[config.mk]
export PLATFORM = asap7
export DESIGN_NAME = led_scan_driver
export DESIGN_NICKNAME = d
export VERILOG_FILES = /design/src/rtl/led_scan_driver_pkg.sv /design/src/rtl/led_scan_driver_tick_gen.sv /design/src/rtl/led_scan_driver.sv
export SDC_FILE = /design/constraint.sdc
export NUM_CORES = 1
export LEC_CHECK = 0
export ABC_CLOCK_PERIOD_IN_PS = 330
export BUFFER_PORTS_ARGS = -buffer_cell BUFx3_ASAP7_75t_R
export CORE_MARGIN = 1
export CORE_UTILIZATION = 50
export CORNER = TC
export CTS_CLUSTER_DIAMETER = 20
export DETAILED_ROUTE_END_ITERATION = 8
export MAX_ROUTING_LAYER = M5
export PLACE_DENSITY = 0.68
export SLEW_MARGIN = 30
export SYNTH_ARGS = -nofsm -noshare
export SYNTH_HDL_FRONTEND = slang
export SYNTH_SLANG_ARGS = --single-unit
[constraint.sdc]
# times in ps, capacitances in fF
create_clock -name clk -period 330 [get_ports clk]
set_input_delay 16.5 -clock clk [delete_from_list [all_inputs] [get_ports clk]]
set_output_delay 16.5 -clock clk [all_outputs]
set_load 5 [all_outputs]
[src/rtl/led_scan_driver_pkg.sv]
// Shared display constants and helpers for the four-digit LED scan driver.
package led_scan_driver_pkg;

  localparam int unsigned REFRESH_DIV_DEFAULT = 25000;
  localparam int unsigned DATA_W              = 16;
  localparam int unsigned NIB_W               = 4;
  localparam int unsigned IDX_W               = 2;

  // Active-low anode enables, one digit lit at a time.
  localparam logic [3:0] AN_DIGIT0 = 4'b1110;
  localparam logic [3:0] AN_DIGIT1 = 4'b1101;
  localparam logic [3:0] AN_DIGIT2 = 4'b1011;
  localparam logic [3:0] AN_DIGIT3 = 4'b0111;
  localparam logic [3:0] AN_OFF    = 4'b1111;

  // Anode pattern for a digit index.
  function automatic logic [3:0] anode_for(input logic [IDX_W-1:0] idx);
    logic [3:0] pat;
    pat = AN_OFF;
    case (idx)
      2'd0: pat = AN_DIGIT0;
      2'd1: pat = AN_DIGIT1;
      2'd2: pat = AN_DIGIT2;
      2'd3: pat = AN_DIGIT3;
      default: pat = AN_OFF;
    endcase
    return pat;
  endfunction

  // Nibble of a display word for a digit index; index 0 is the rightmost.
  function automatic logic [NIB_W-1:0] nibble_sel(input logic [DATA_W-1:0] value,
                                                  input logic [IDX_W-1:0]  idx);
    return value[{idx, 2'b00} +: NIB_W];
  endfunction

endpackage

[src/rtl/led_scan_driver_tick_gen.sv]
// Refresh divider: counts 0..REFRESH_DIV-1 and flags the last count.
module scan_tick_gen
  import led_scan_driver_pkg::*;
#(
  parameter int unsigned REFRESH_DIV = REFRESH_DIV_DEFAULT
) (
  input  logic clk,
  input  logic reset,
  output logic tick
);

  localparam int unsigned CNT_W = (REFRESH_DIV > 1) ? $clog2(REFRESH_DIV) : 1;

  logic [CNT_W-1:0] count;

  // Tick is decoded from the count so it lines up with the wrap cycle.
  assign tick = (count == CNT_W'(REFRESH_DIV - 1));

  // Free-running divider with wrap at the last count.
  always_ff @(posedge clk) begin
    if (reset) begin
      count <= '0;
    end else if (tick) begin
      count <= '0;
    end else begin
      count <= count + CNT_W'(1);
    end
  end

endmodule

[src/rtl/led_scan_driver.sv]
// Multiplexed four-digit LED scan driver with frame-synchronous value update.
module led_scan_driver
  import led_scan_driver_pkg::*;
#(
  parameter int unsigned REFRESH_DIV = REFRESH_DIV_DEFAULT
) (
  input  logic              clk,
  input  logic              reset,
  input  logic              load,
  input  logic [DATA_W-1:0] data_in,
  input  logic              blank,
  output logic [NIB_W-1:0]  digit_out,
  output logic [3:0]        an,
  output logic              ack
);

  logic              tick;
  logic [IDX_W-1:0]  index;
  logic              frame_end;
  logic [DATA_W-1:0] active;
  logic [DATA_W-1:0] pending;
  logic              pend_valid;

  scan_tick_gen #(
    .REFRESH_DIV (REFRESH_DIV)
  ) u_tick_gen (
    .clk   (clk),
    .reset (reset),
    .tick  (tick)
  );

  // Last tick of digit 3 closes the frame; display updates only here.
  assign frame_end = tick && (index == IDX_W'(3));

  // Digit index steps on every divider tick.
  always_ff @(posedge clk) begin
    if (reset) begin
      index <= '0;
    end else if (tick) begin
      index <= index + IDX_W'(1);
    end
  end

  // Pending/active handoff: newest load wins, commit only at frame end.
  always_ff @(posedge clk) begin
    if (reset) begin
      active     <= '0;
      pending    <= '0;
      pend_valid <= 1'b0;
      ack        <= 1'b0;
    end else begin
      ack <= frame_end && pend_valid;
      if (frame_end && pend_valid) begin
        active <= pending;
      end
      if (load) begin
        pending    <= data_in;
        pend_valid <= 1'b1;
      end else if (frame_end) begin
        pend_valid <= 1'b0;
      end
    end
  end

  // Registered digit drive; blank only darkens the anodes.
  always_ff @(posedge clk) begin
    if (reset) begin
      an        <= AN_OFF;
      digit_out <= '0;
    end else begin
      an        <= blank ? AN_OFF : anode_for(index);
      digit_out <= nibble_sel(active, index);
    end
  end

endmodule

Word level (Yosys, flattened, before mapping). Cells that the tools add are included.

Reductions and logical operators: 6. Mux-type cells: 3. Order comparisons: 0. Bitwise logic cells: 0. Multipliers: 0. Div/mod/pow operators: 0. Shifts and indexed selects: 1. Equal/unequal tests: 4. $add $sub $neg: 2.

Operators with widths (number): $pmux W4 S4 (1); $shiftx A16 B5 Y4 (1); $add A15 B1 Y15 const B (1); $eq A15 B15 Y1 const B (1); $eq A2 B2 Y1 const B (2); $reduce_or A2 Y1 (2); $add A2 B1 Y2 const B (1); $eq A2 B1 Y1 const B (1); $logic_and A1 B1 Y1 (2); $logic_not A2 Y1 (1); $mux W1 (2); $reduce_bool A2 Y1 (1).

Latch bits: 0. Register bits after elaboration: 59. Bits of input ports: 20. Bits in writable memories: 0. Output and inout port bits: 9. Memories kept: 0. ROM bits: 0. Logic and storage cells: 24.

Depth between registers and ports, before layout. Gate-level depths: netlist (run 1).

Depth in word-level cells: 4. Mapped depth: 7. Mapped depth without buffers: 4.

Hierarchy. From an unflattened synthesis (run 1), not the netlist that was laid out.

Cells, all modules: 244. Area total of the unflattened synthesis: 36.013 sq um.

By module, submodules not included: led_scan_driver (seq. area each 12.830 sq um, cells each 174, area each 26.171 sq um, times used 1); scan_tick_gen (seq. area each 4.374 sq um, cells each 70, area each 9.842 sq um, times used 1).

Worst setup path before layout (run 1). Ideal clock, no wire load.

Kind: register -> register. From: reg u_tick_gen.count[7]. To: reg active[5]. Buffers on the path: 2. Period minus slack after synthesis: 302.3 ps. Arrival: 281.6 ps. Stages on the path, launching flop included: 7. Library setup time: 20.8 ps. Setup slack: 27.7 ps. Required time: 309.2 ps. Path through: DFFHQNx1 -> OR5x1 -> OR4x2 -> OR5x1 -> BUFx6f -> BUFx12f -> AOI211x1.

Longest elaborated chain between the ends: 3.

RTL lines: start, declared (RTL line led_scan_driver_tick_gen.sv:14) `logic [CNT_W-1:0] count;`; start signal, assigned (RTL line led_scan_driver_tick_gen.sv:26) `count <= count + CNT_W'(1);`; $eq A15 B15 Y1 (RTL line led_scan_driver_tick_gen.sv:17) `assign tick = (count == CNT_W'(REFRESH_DIV - 1));`; $logic_and A1 B1 Y1 (RTL line led_scan_driver.sv:33) `assign frame_end = tick && (index == IDX_W'(3));`; $logic_and A1 B1 Y1 (RTL line led_scan_driver.sv:53) `if (frame_end && pend_valid) begin`; end signal, assigned (RTL line led_scan_driver.sv:54) `active <= pending;`; end, declared (RTL line led_scan_driver.sv:20) `logic [DATA_W-1:0] active;`.

Every way passes these cells. A chain may end at the register's enable or synchronous reset.

Worst setup path in the final report (run 1).
From: reg u_tick_gen.count[1]. To: reg active[0].

The elaborated chain is that of the path after synthesis.

==> flow_summary.ini, run 1 <==
[setup_path]
cp-end-kind = register
arrival_ps = 354
timing.rr.end = active[0]
crit_type = register to register
start_kind = register
r2r_cells = 5
worstPathRequired_ps = 377
rr_startpoint = u_tick_gen.count[1]
path_max_fanout = 16
r2r_slack_ps = 23

[layout]
diodes = 0
stdcell_count = 391
fillers = 347
final_nets = 344
regArea_um2 = 17.2
drive_above_1_share = 0.432
multi_input_area_um2 = 17.4
syn_to_final_growth_pct = 21.1

[floorplanning]
core_area_um2 = 71.9
die_area_um2 = 113
die_w_um = 10.6
io_pins = 29
fp-row-count = 31
initial_core_util = 0.520
die_y_um = 10.6

[cts]
clock_path_buffers = 2
cts_max_level = 3
numCtsBuffers = 9
clkSinkCount = 59
tritoncts = done
clk_latency_ps = 62
cts_resized = 0
clkSlewWorstSetupHoldPaths_ps = 33
cts-root-buf = BUFx2

[power_and_ir_drop]
swShare = 0.235
p_seq_frac = 0.521
p_int_mw = 0.322
clkPwrFrac = 0.404
p_leak_nw = 39.9
power_frac_comb = 0.075
powerDensity_nw_per_um2 = 9310
ir_drop_mv = 2.66
p_switching_mw = 0.0991

[drt]
drtIter0Drc = 94
m2Wirelength_um = 274
wl_um = 581
drc = 0
postRouteAntennaNets = 0
vias = 2460
routedWlPerCell_um = 1.49
avgViaCountPerCell = 6.29
wl_m4_um = 39
dr.pass1.iters = 4
m3_length_um = 245

[min_path]
min_to = active[1]
hold_class = primary input to register
whs_path_depth = 4
worstHoldStart = reset

[sta]
finClkSkew_ps = 5.30
max_freq_mhz = 3260
rsz0062_at_grt = no
post-route-period-util = 0.930
slew_headroom = 0.570
tightest_slew_ps = 137
finalMaxSlewViolations = 0
setup_violations = 0
hold_violations = 0
post-route-min-period_ps = 307
fin_setup_tns_ps = 0

[yosys]
ys_ff_latch = 59
syn-num-nets = 278
synth_cell_types = 29
synth.top_cell.area_share = 0.460
ys_seq_area_frac = 0.460
synthCells = 258
yosys.area.top_type = DFFHQNx1
synthTopCellsByArea = DFFHQNx1 (46%), AOI211x1 (7.5%), OA211x2 (7.5%), NAND2x1 (7.0%), AND4x1 (5.2%)
syn_avg_cell_area_um2 = 0.145
yosysWarnings = 1
netlist_area_um2 = 37.4

[grt]
grt_usage = 0.0909
use_m2 = 0.173
grt_max_degree = 25
m4_usage = 0.0227
gr-usage-m3 = 0.114
grt_pass1_vias = 2344
grt_pass1_wl_mm = 1.01
overflow = 0
grt_busiest_layer = M2

[placement]
dpl.cell_count = 337
dpl.hpwl_um = 394
io_buffer_count = 28
place.gp.congestion = 0.552

[run_status]
status = finished, final reports clean

[flow_run]
cap_violations = 0
-- registers in the layout, summed over array words and instances, names as in the netlist --
name and flops:
pend_valid 1, active 16, u_tick_gen.count 15, an 4, index 2, pending 16, ack 1, digit_out 4
-- worst max-delay path, stage by stage (launching register included) --
cell and delay (ps):
DFFHQNx1 77, OR5x1 55, OR4x2 53, OR5x1 48, BUFx3 36, AOI211x1 19
-- cell usage in the layout, fill, tap and decap left out, drive strengths merged --
| cell | Yosys | routed |
|---|---|---|
| NOR3 | 1 | 1 |
| NOR2 | 3 | 3 |
| XNOR2 | 1 | 1 |
| NAND3 | 1 | 1 |
| BUF | 19 | 86 |
| AND5 | 1 | 1 |
| OR4 | 9 | 9 |
| AND4 | 19 | 19 |
| AND2 | 10 | 10 |
| DFFHQN | 59 | 59 |
| XOR2 | 4 | 4 |
| OA21 | 5 | 5 |
| OR3 | 4 | 4 |
| OR5 | 5 | 5 |
| AO31 | 2 | 2 |
| OR2 | 3 | 3 |
| INV | 24 | 28 |
| AOI211 | 16 | 16 |
| AND3 | 12 | 12 |
| AO21 | 1 | 1 |
| OA211 | 24 | 24 |
| AOI21 | 1 | 1 |
| OAI21 | 4 | 4 |
| NAND2 | 30 | 30 |
-- synthesized netlist by cell type (all sizes together) --
cell    instances
AND2           10
AND3           12
AND4           19
AND5            1
AO21            1
AO31            2
AOI21           1
AOI211         16
BUF            19
DFFHQN         59
INV            24
NAND2          30
NAND3           1
NOR2            3
NOR3            1
OA21            5
OA211          24
OAI21           4
OR2             3
OR3             4
OR4             9
OR5             5
XNOR2           1
XOR2            4
-- what timing repair did --
item                                   CTS  global route
hold buffers                            38             0
endpoints found under the hold margin   37             0
setup buffers                            0             0
-- power by group through the flow --
stage	Sequential [mW]	Combinational, mW	Clock (mW)
6_report	0.220	0.0317	0.170
5_1_grt	0.220	0.0333	0.179
2_1_floorplan	0.228	0.0174	0
3_3_place_gp	0.229	0.0239	0
3_5_place_dp	0.229	0.0240	0
4_1_cts	0.220	0.0316	0.171
-- metrics by stage --
| stage | worst slack, ps | util | power, mW | hold WS [ps] | instance area, µm² |
|---|---|---|---|---|---|
| after global routing | 12.7 | 0.630 | 0.432 | 3.09 | 45.3 |
| after CTS | 22.8 | 0.630 | 0.422 | 4.34 | 45.3 |
| after floorplan | 27.7 | - | 0.246 | 31.6 | 37.4 |
| final | 23.0 | 0.630 | 0.421 | 7.06 | 45.3 |
| after global placement | 31.8 | 0.566 | 0.253 | 50.6 | 40.7 |
| after detailed placement | 29.0 | 0.566 | 0.253 | 50.4 | 40.7 |
-- cell type report --
| type | instances | share of cell area |
|---|---|---|
| tap | 62 | 0.0399 |
| multi-input combinational | 156 | 0.384 |
| clock buffer | 12 | 0.0332 |
| sequential | 59 | 0.380 |
| inverter | 24 | 0.0232 |
| timing repair buffer | 74 | 0.132 |
| clock inverter | 4 | 0.00709 |
-- kinds of logic after synthesis --
| group | synth area share |
|---|---|
| XOR/XNOR | 0.0215 |
| AND/OR/NAND/NOR | 0.250 |
| AO/OA/AOI/OAI | 0.194 |
| flip-flops | 0.460 |
| buffers and inverters | 0.0745 |
-- metal layers --
layer,vias up,part of all wire
M1,1053,-
M2,1300,0.47
M3,87,0.42
M4,20,0.067
M5,0,0.036
M6,0,0
M7,-,0
-- worst max-delay path by stage --
stage | from | end | depth (start not counted)
2_1_floorplan | u_tick_gen.count[7] | active[5] | 6
3_3_place_gp | u_tick_gen.count[1] | active[8] | 5
3_5_place_dp | u_tick_gen.count[1] | active[11] | 5
4_1_cts | u_tick_gen.count[1] | active[2] | 5
5_1_grt | u_tick_gen.count[1] | active[2] | 5
6_report | u_tick_gen.count[1] | active[0] | 5
(Power assumes the default switching activity.)
==> run 2: changes to the inputs <==
--- a/config.mk
+++ b/config.mk
@@ -6,4 +6,5 @@
 export NUM_CORES = 1
 export LEC_CHECK = 0
+export ABC_AREA = 1
 export ABC_CLOCK_PERIOD_IN_PS = 330
 export BUFFER_PORTS_ARGS = -buffer_cell BUFx3_ASAP7_75t_R
@@ -14,5 +15,5 @@
 export DETAILED_ROUTE_END_ITERATION = 8
 export MAX_ROUTING_LAYER = M5
-export PLACE_DENSITY = 0.68
+export PLACE_DENSITY = 0.67
 export SLEW_MARGIN = 30
 export SYNTH_ARGS = -nofsm -noshare
==> constraint.sdc (replaced) <==
# times in ps, capacitances in fF
create_clock -name clk -period 330 [get_ports clk]
set_input_delay 33 -clock clk [delete_from_list [all_inputs] [get_ports clk]]
set_output_delay 33 -clock clk [all_outputs]
set_load 5 [all_outputs]
==> flow_summary.ini, run 2 <==
[floorplanning]
fp-row-count = 34
die_area_um2 = 130
io_pins = 29
initial_core_util = 0.516
core_area_um2 = 85.8
die_y_um = 11.4
die_w_um = 11.4

[power_and_ir_drop]
total_power_mw = 0.424
ir_drop_mv = 2.41
p_leak_nw = 44.7
powerDensity_nw_per_um2 = 8260

[run_status]
status = finished, final reports clean

[layout]
multi_input_area_um2 = 22.4
fin_area_um2 = 51.4
fillers = 449
final_common_cell = DFFHQNx1
final_util = 0.599
drive_above_1_share = 0.415
final_nets = 408
stdcell_count = 461
syn_to_final_growth_pct = 16.1
final_cell_mix = DFFHQNx1 (59), INVx1 (56), OA21x2 (42)
largestRegisters = active: 16 flops, pending: 16 flops, u_tick_gen.count: 15 flops
regArea_um2 = 17.2
diodes = 0

[yosys]
synth-adder-area-share = 0
ys.flop_type = DFFHQNx1
synth_cell_types = 29
netlist_top_cells_count = DFFHQNx1 (59), INVx1 (56), OA21x2 (42)
yosysWarnings = 1
synth-xor-area-share = 0
synthTopCellsByArea = DFFHQNx1 (39%), OA21x2 (9.7%), AOI21x1 (5.8%), NAND3x1 (5.8%), INVx1 (5.5%)
synthArstFlopShare = 0
synth-simple-area-share = 0.274
ys_ff_latch = 59
netlist_area_um2 = 44.2
ys_seq_area_frac = 0.389
syn_avg_cell_area_um2 = 0.134
synthCells = 330
synth_comb_area_leader = simple AND/OR/NAND/NOR gates
yosys.area.top_type = DFFHQNx1
yosysMostFrequentCell = DFFHQNx1
synth_compound_area_frac = 0.233
synth.top_cell.area_share = 0.389
syn-num-nets = 350

[cts]
postCtsSetupBuffers = 0
cts_max_level = 3
clkSlewWorstSetupHoldPaths_ps = 30
clock_path_buffers = 2
cts-root-buf = BUFx2
numCtsBuffers = 9
clk_latency_ps = 62
clkSinkCount = 59
tritoncts = done

[sta]
post-route-min-period_ps = 283
worst_slack_ps = 47.5
setup_violations = 0
post-route-period-util = 0.856
finClkSkew_ps = 4.92
rsz0062_at_grt = no
finalMaxSlewViolations = 0
tightest_slew_ps = 121
max_freq_mhz = 3540
hold_violations = 0
fin_setup_tns_ps = 0
slew_headroom = 0.621
timing.hold.ws_ps = 5.02

[grt]
overflow = 0
grt_pass1_vias = 2635
grt_max_degree = 24
grt_pass1_wl_mm = 1.16
grt_usage = 0.0873

[drt]
avgViaCountPerCell = 6.00
dr.pass1.iters = 4
drtIter0Drc = 66
wl_um = 678
drc = 0
routedWlPerCell_um = 1.47
vias = 2765
postRouteAntennaNets = 0

[min_path]
hold_class = primary input to register
whs_path_depth = 3

[placement]
io_buffer_count = 28
dpl.hpwl_um = 496
pre_cts_ws_ps = 51.6
place.gp.congestion = 0.603
dpl.cell_count = 416
placed_area_um2 = 47.5

[setup_path]
arrival_ps = 340
crit_type = register to register
path_max_fanout = 9
r2r_cells = 8
worstPathRequired_ps = 388
start_kind = register
cp-end-kind = register

[flow_run]
cap_violations = 0
run 2: layer usage:
metal  track usage  up-vias  wire length, µm
M1               -     1174                -
M2           0.156     1486              297
M3           0.125       85              322
M4          0.0240       20               41
M5          0.0243        0               16
M6               -        0                0
M7               -        -                0
run 2: path summary, 6_finish.rpt:
kind              slack [ps]         end                start
setup / recovery          47  active[10]  u_tick_gen.count[7]
hold reg to reg           61   active[7]            active[7]
hold / removal             5  pending[2]           data_in[2]
setup reg to reg          47  active[10]  u_tick_gen.count[7]
run 2: kinds of logic after synthesis:
kind of cell           count (synthesis)
AOI/OAI and AO/OA                     94
buffers and inverters                 80
DFF                                   59
and+or+nand+nor                       97
run 2: repair_timing:
action                     CTS  global route
resized for setup            0             0
hold buffers                17            12
setup endpoints to repair    0             0
hold endpoints to repair    17            12
run 2: cell type report:
type | count | share of cell area
Clock inverter | 2 | 0.00284
Clock buffer | 14 | 0.0312
Inverter | 66 | 0.0602
Tap cell | 68 | 0.0386
Multi-Input combinational cell | 191 | 0.437
Timing Repair Buffer | 61 | 0.0957
Sequential cell | 59 | 0.335
run 2: where the power goes:
| part | switching, mW | total [mW] | internal, mW |
|---|---|---|---|
| logic | 0.0219 | 0.0418 | 0.0199 |
| clock network | 0.0786 | 0.165 | 0.0860 |
| registers | 0.00270 | 0.218 | 0.215 |
| total | 0.103 | 0.424 | 0.321 |
run 2: critical path: stages, from the launching register on:
cell and delay [ps]:
DFFHQNx1 76, NOR2x2 31, INVx4 14, NOR2x2 12, NAND2x2 19, NOR3x2 36, BUFx3 48, NAND3x1 23
AOI21x1 14
==> run 3: changes to the inputs <==
ABC_CLOCK_PERIOD_IN_PS = 295   (was 330)
clock period = 295 ps   (was 330 ps; I/O delays follow)
==> flow_summary.ini, run 3 (synthesis results as in run 2) <==
[cts]
clkSinkCount = 59
cts_max_level = 3
tritoncts = done
clkSlewWorstSetupHoldPaths_ps = 30
numCtsBuffers = 9
clk_latency_ps = 62
clock_path_buffers = 2
cts-root-buf = BUFx2

[placement]
dpl.hpwl_um = 495
io_buffer_count = 28
pre_cts_ws_ps = 32.4
place.gp.congestion = 0.663
dpl.cell_count = 419

[layout]
final_nets = 415
drive_above_1_share = 0.425
largestRegisters = active: 16 flops, pending: 16 flops, u_tick_gen.count: 15 flops
final_util = 0.609
syn_to_final_growth_pct = 18.0
diodes = 0
fillers = 439
final_cell_mix = DFFHQNx1 (59), INVx1 (56), BUFx2 (43)
final_common_cell = DFFHQNx1
stdcell_count = 468

[grt]
gr-usage-m3 = 0.132
use_m2 = 0.146
grt_busiest_layer = M2
grt_max_degree = 24
grt_pass1_vias = 2639
grt_pass1_wl_mm = 1.15
grt_usage = 0.0870
overflow = 0
m4_usage = 0.0231

[drt]
m2Wirelength_um = 281
wl_um = 673
drc = 0
dr.pass1.iters = 2
m3_length_um = 338
postRouteAntennaNets = 0
vias = 2753
drtIter0Drc = 49
wl_m4_um = 34
avgViaCountPerCell = 5.88
routedWlPerCell_um = 1.44

[sta]
post-route-min-period_ps = 268
tightest_slew_ps = 121
worst_slack_ps = 27.5
finClkSkew_ps = 5.46
hold_violations = 0
fin_setup_tns_ps = 0
max_freq_mhz = 3740
setup_violations = 0
rsz0062_at_grt = no
slew_headroom = 0.622
finalMaxSlewViolations = 0
post-route-period-util = 0.907

[floorplanning]
io_pins = 29
die_y_um = 11.4
core_area_um2 = 85.8
die_w_um = 11.4
initial_core_util = 0.516
die_area_um2 = 130
fp-row-count = 34

[power_and_ir_drop]
powerDensity_nw_per_um2 = 9510
ir_drop_mv = 2.86
p_leak_nw = 46.2

[setup_path]
path_max_fanout = 13
start_kind = register
crit_type = register to register
worstPathRequired_ps = 342
arrival_ps = 315
cp-end-kind = register
r2r_cells = 7

[run_status]
status = finished, final reports clean

[flow_run]
cap_violations = 0

[min_path]
whs_path_depth = 3
hold_class = primary input to register
run 3: cell count changes in the layout (fill, tap and decap cells not counted), sizes merged:
cell	before	now
INV	68	67
BUF	75	83
run 3: timing repair:
action,CTS,global route
endpoints found under the hold margin,20,9
setup buffers,0,0
resized for setup,0,0
hold buffers,24,9
run 3: final timing paths:
kind                        from              endpoint  slack (ps)
min reg2reg            active[8]             active[8]          61
max reg2reg  u_tick_gen.count[7]  u_tick_gen.count[10]          27
min                        blank                 an[3]          13
max          u_tick_gen.count[7]  u_tick_gen.count[10]          27
run 3: report_power, final:
part           internal (mW)  switching, mW  total, mW
sequential             0.240        0.00305      0.243
clock                  0.117         0.0883      0.205
combinational         0.0229         0.0245     0.0474
run 3: metrics by stage:
step	hold slack [ps]	instance area [µm²]	total power, mW
after floorplan	40.2	44.2	0.287
after global placement	55.1	47.8	0.293
after detailed placement	55.3	47.8	0.294
after CTS	0.121	51.5	0.496
after global routing	8.45	52.2	0.508
final	12.9	52.2	0.496
run 3: per-layer routing:
metal | vias to the layer above | share of wire
M7 | - | 0
M6 | 0 | 0
M5 | 0 | 0.028
M4 | 19 | 0.051
M3 | 69 | 0.50
M2 | 1475 | 0.42
M1 | 1190 | -
run 3: area by class of cell:
cell class	count	area, µm²	area share
Clock buffer	15	1.90	0.0363
Timing Repair Buffer	68	5.53	0.106
Multi-Input combinational cell	191	22.4	0.430
Tap cell	68	1.98	0.0380
Inverter	66	3.09	0.0592
Sequential cell	59	17.2	0.330
Clock inverter	1	0.0729	0.00140
run 3: critical path, cell delays in order, from the launching register on:
cell and delay [ps]:
DFFHQNx1 76, NOR2x2 30, INVx4 14, NOR2x2 12, NAND2x2 19, OA21x2 47
INVx1 31, AOI21x1 19
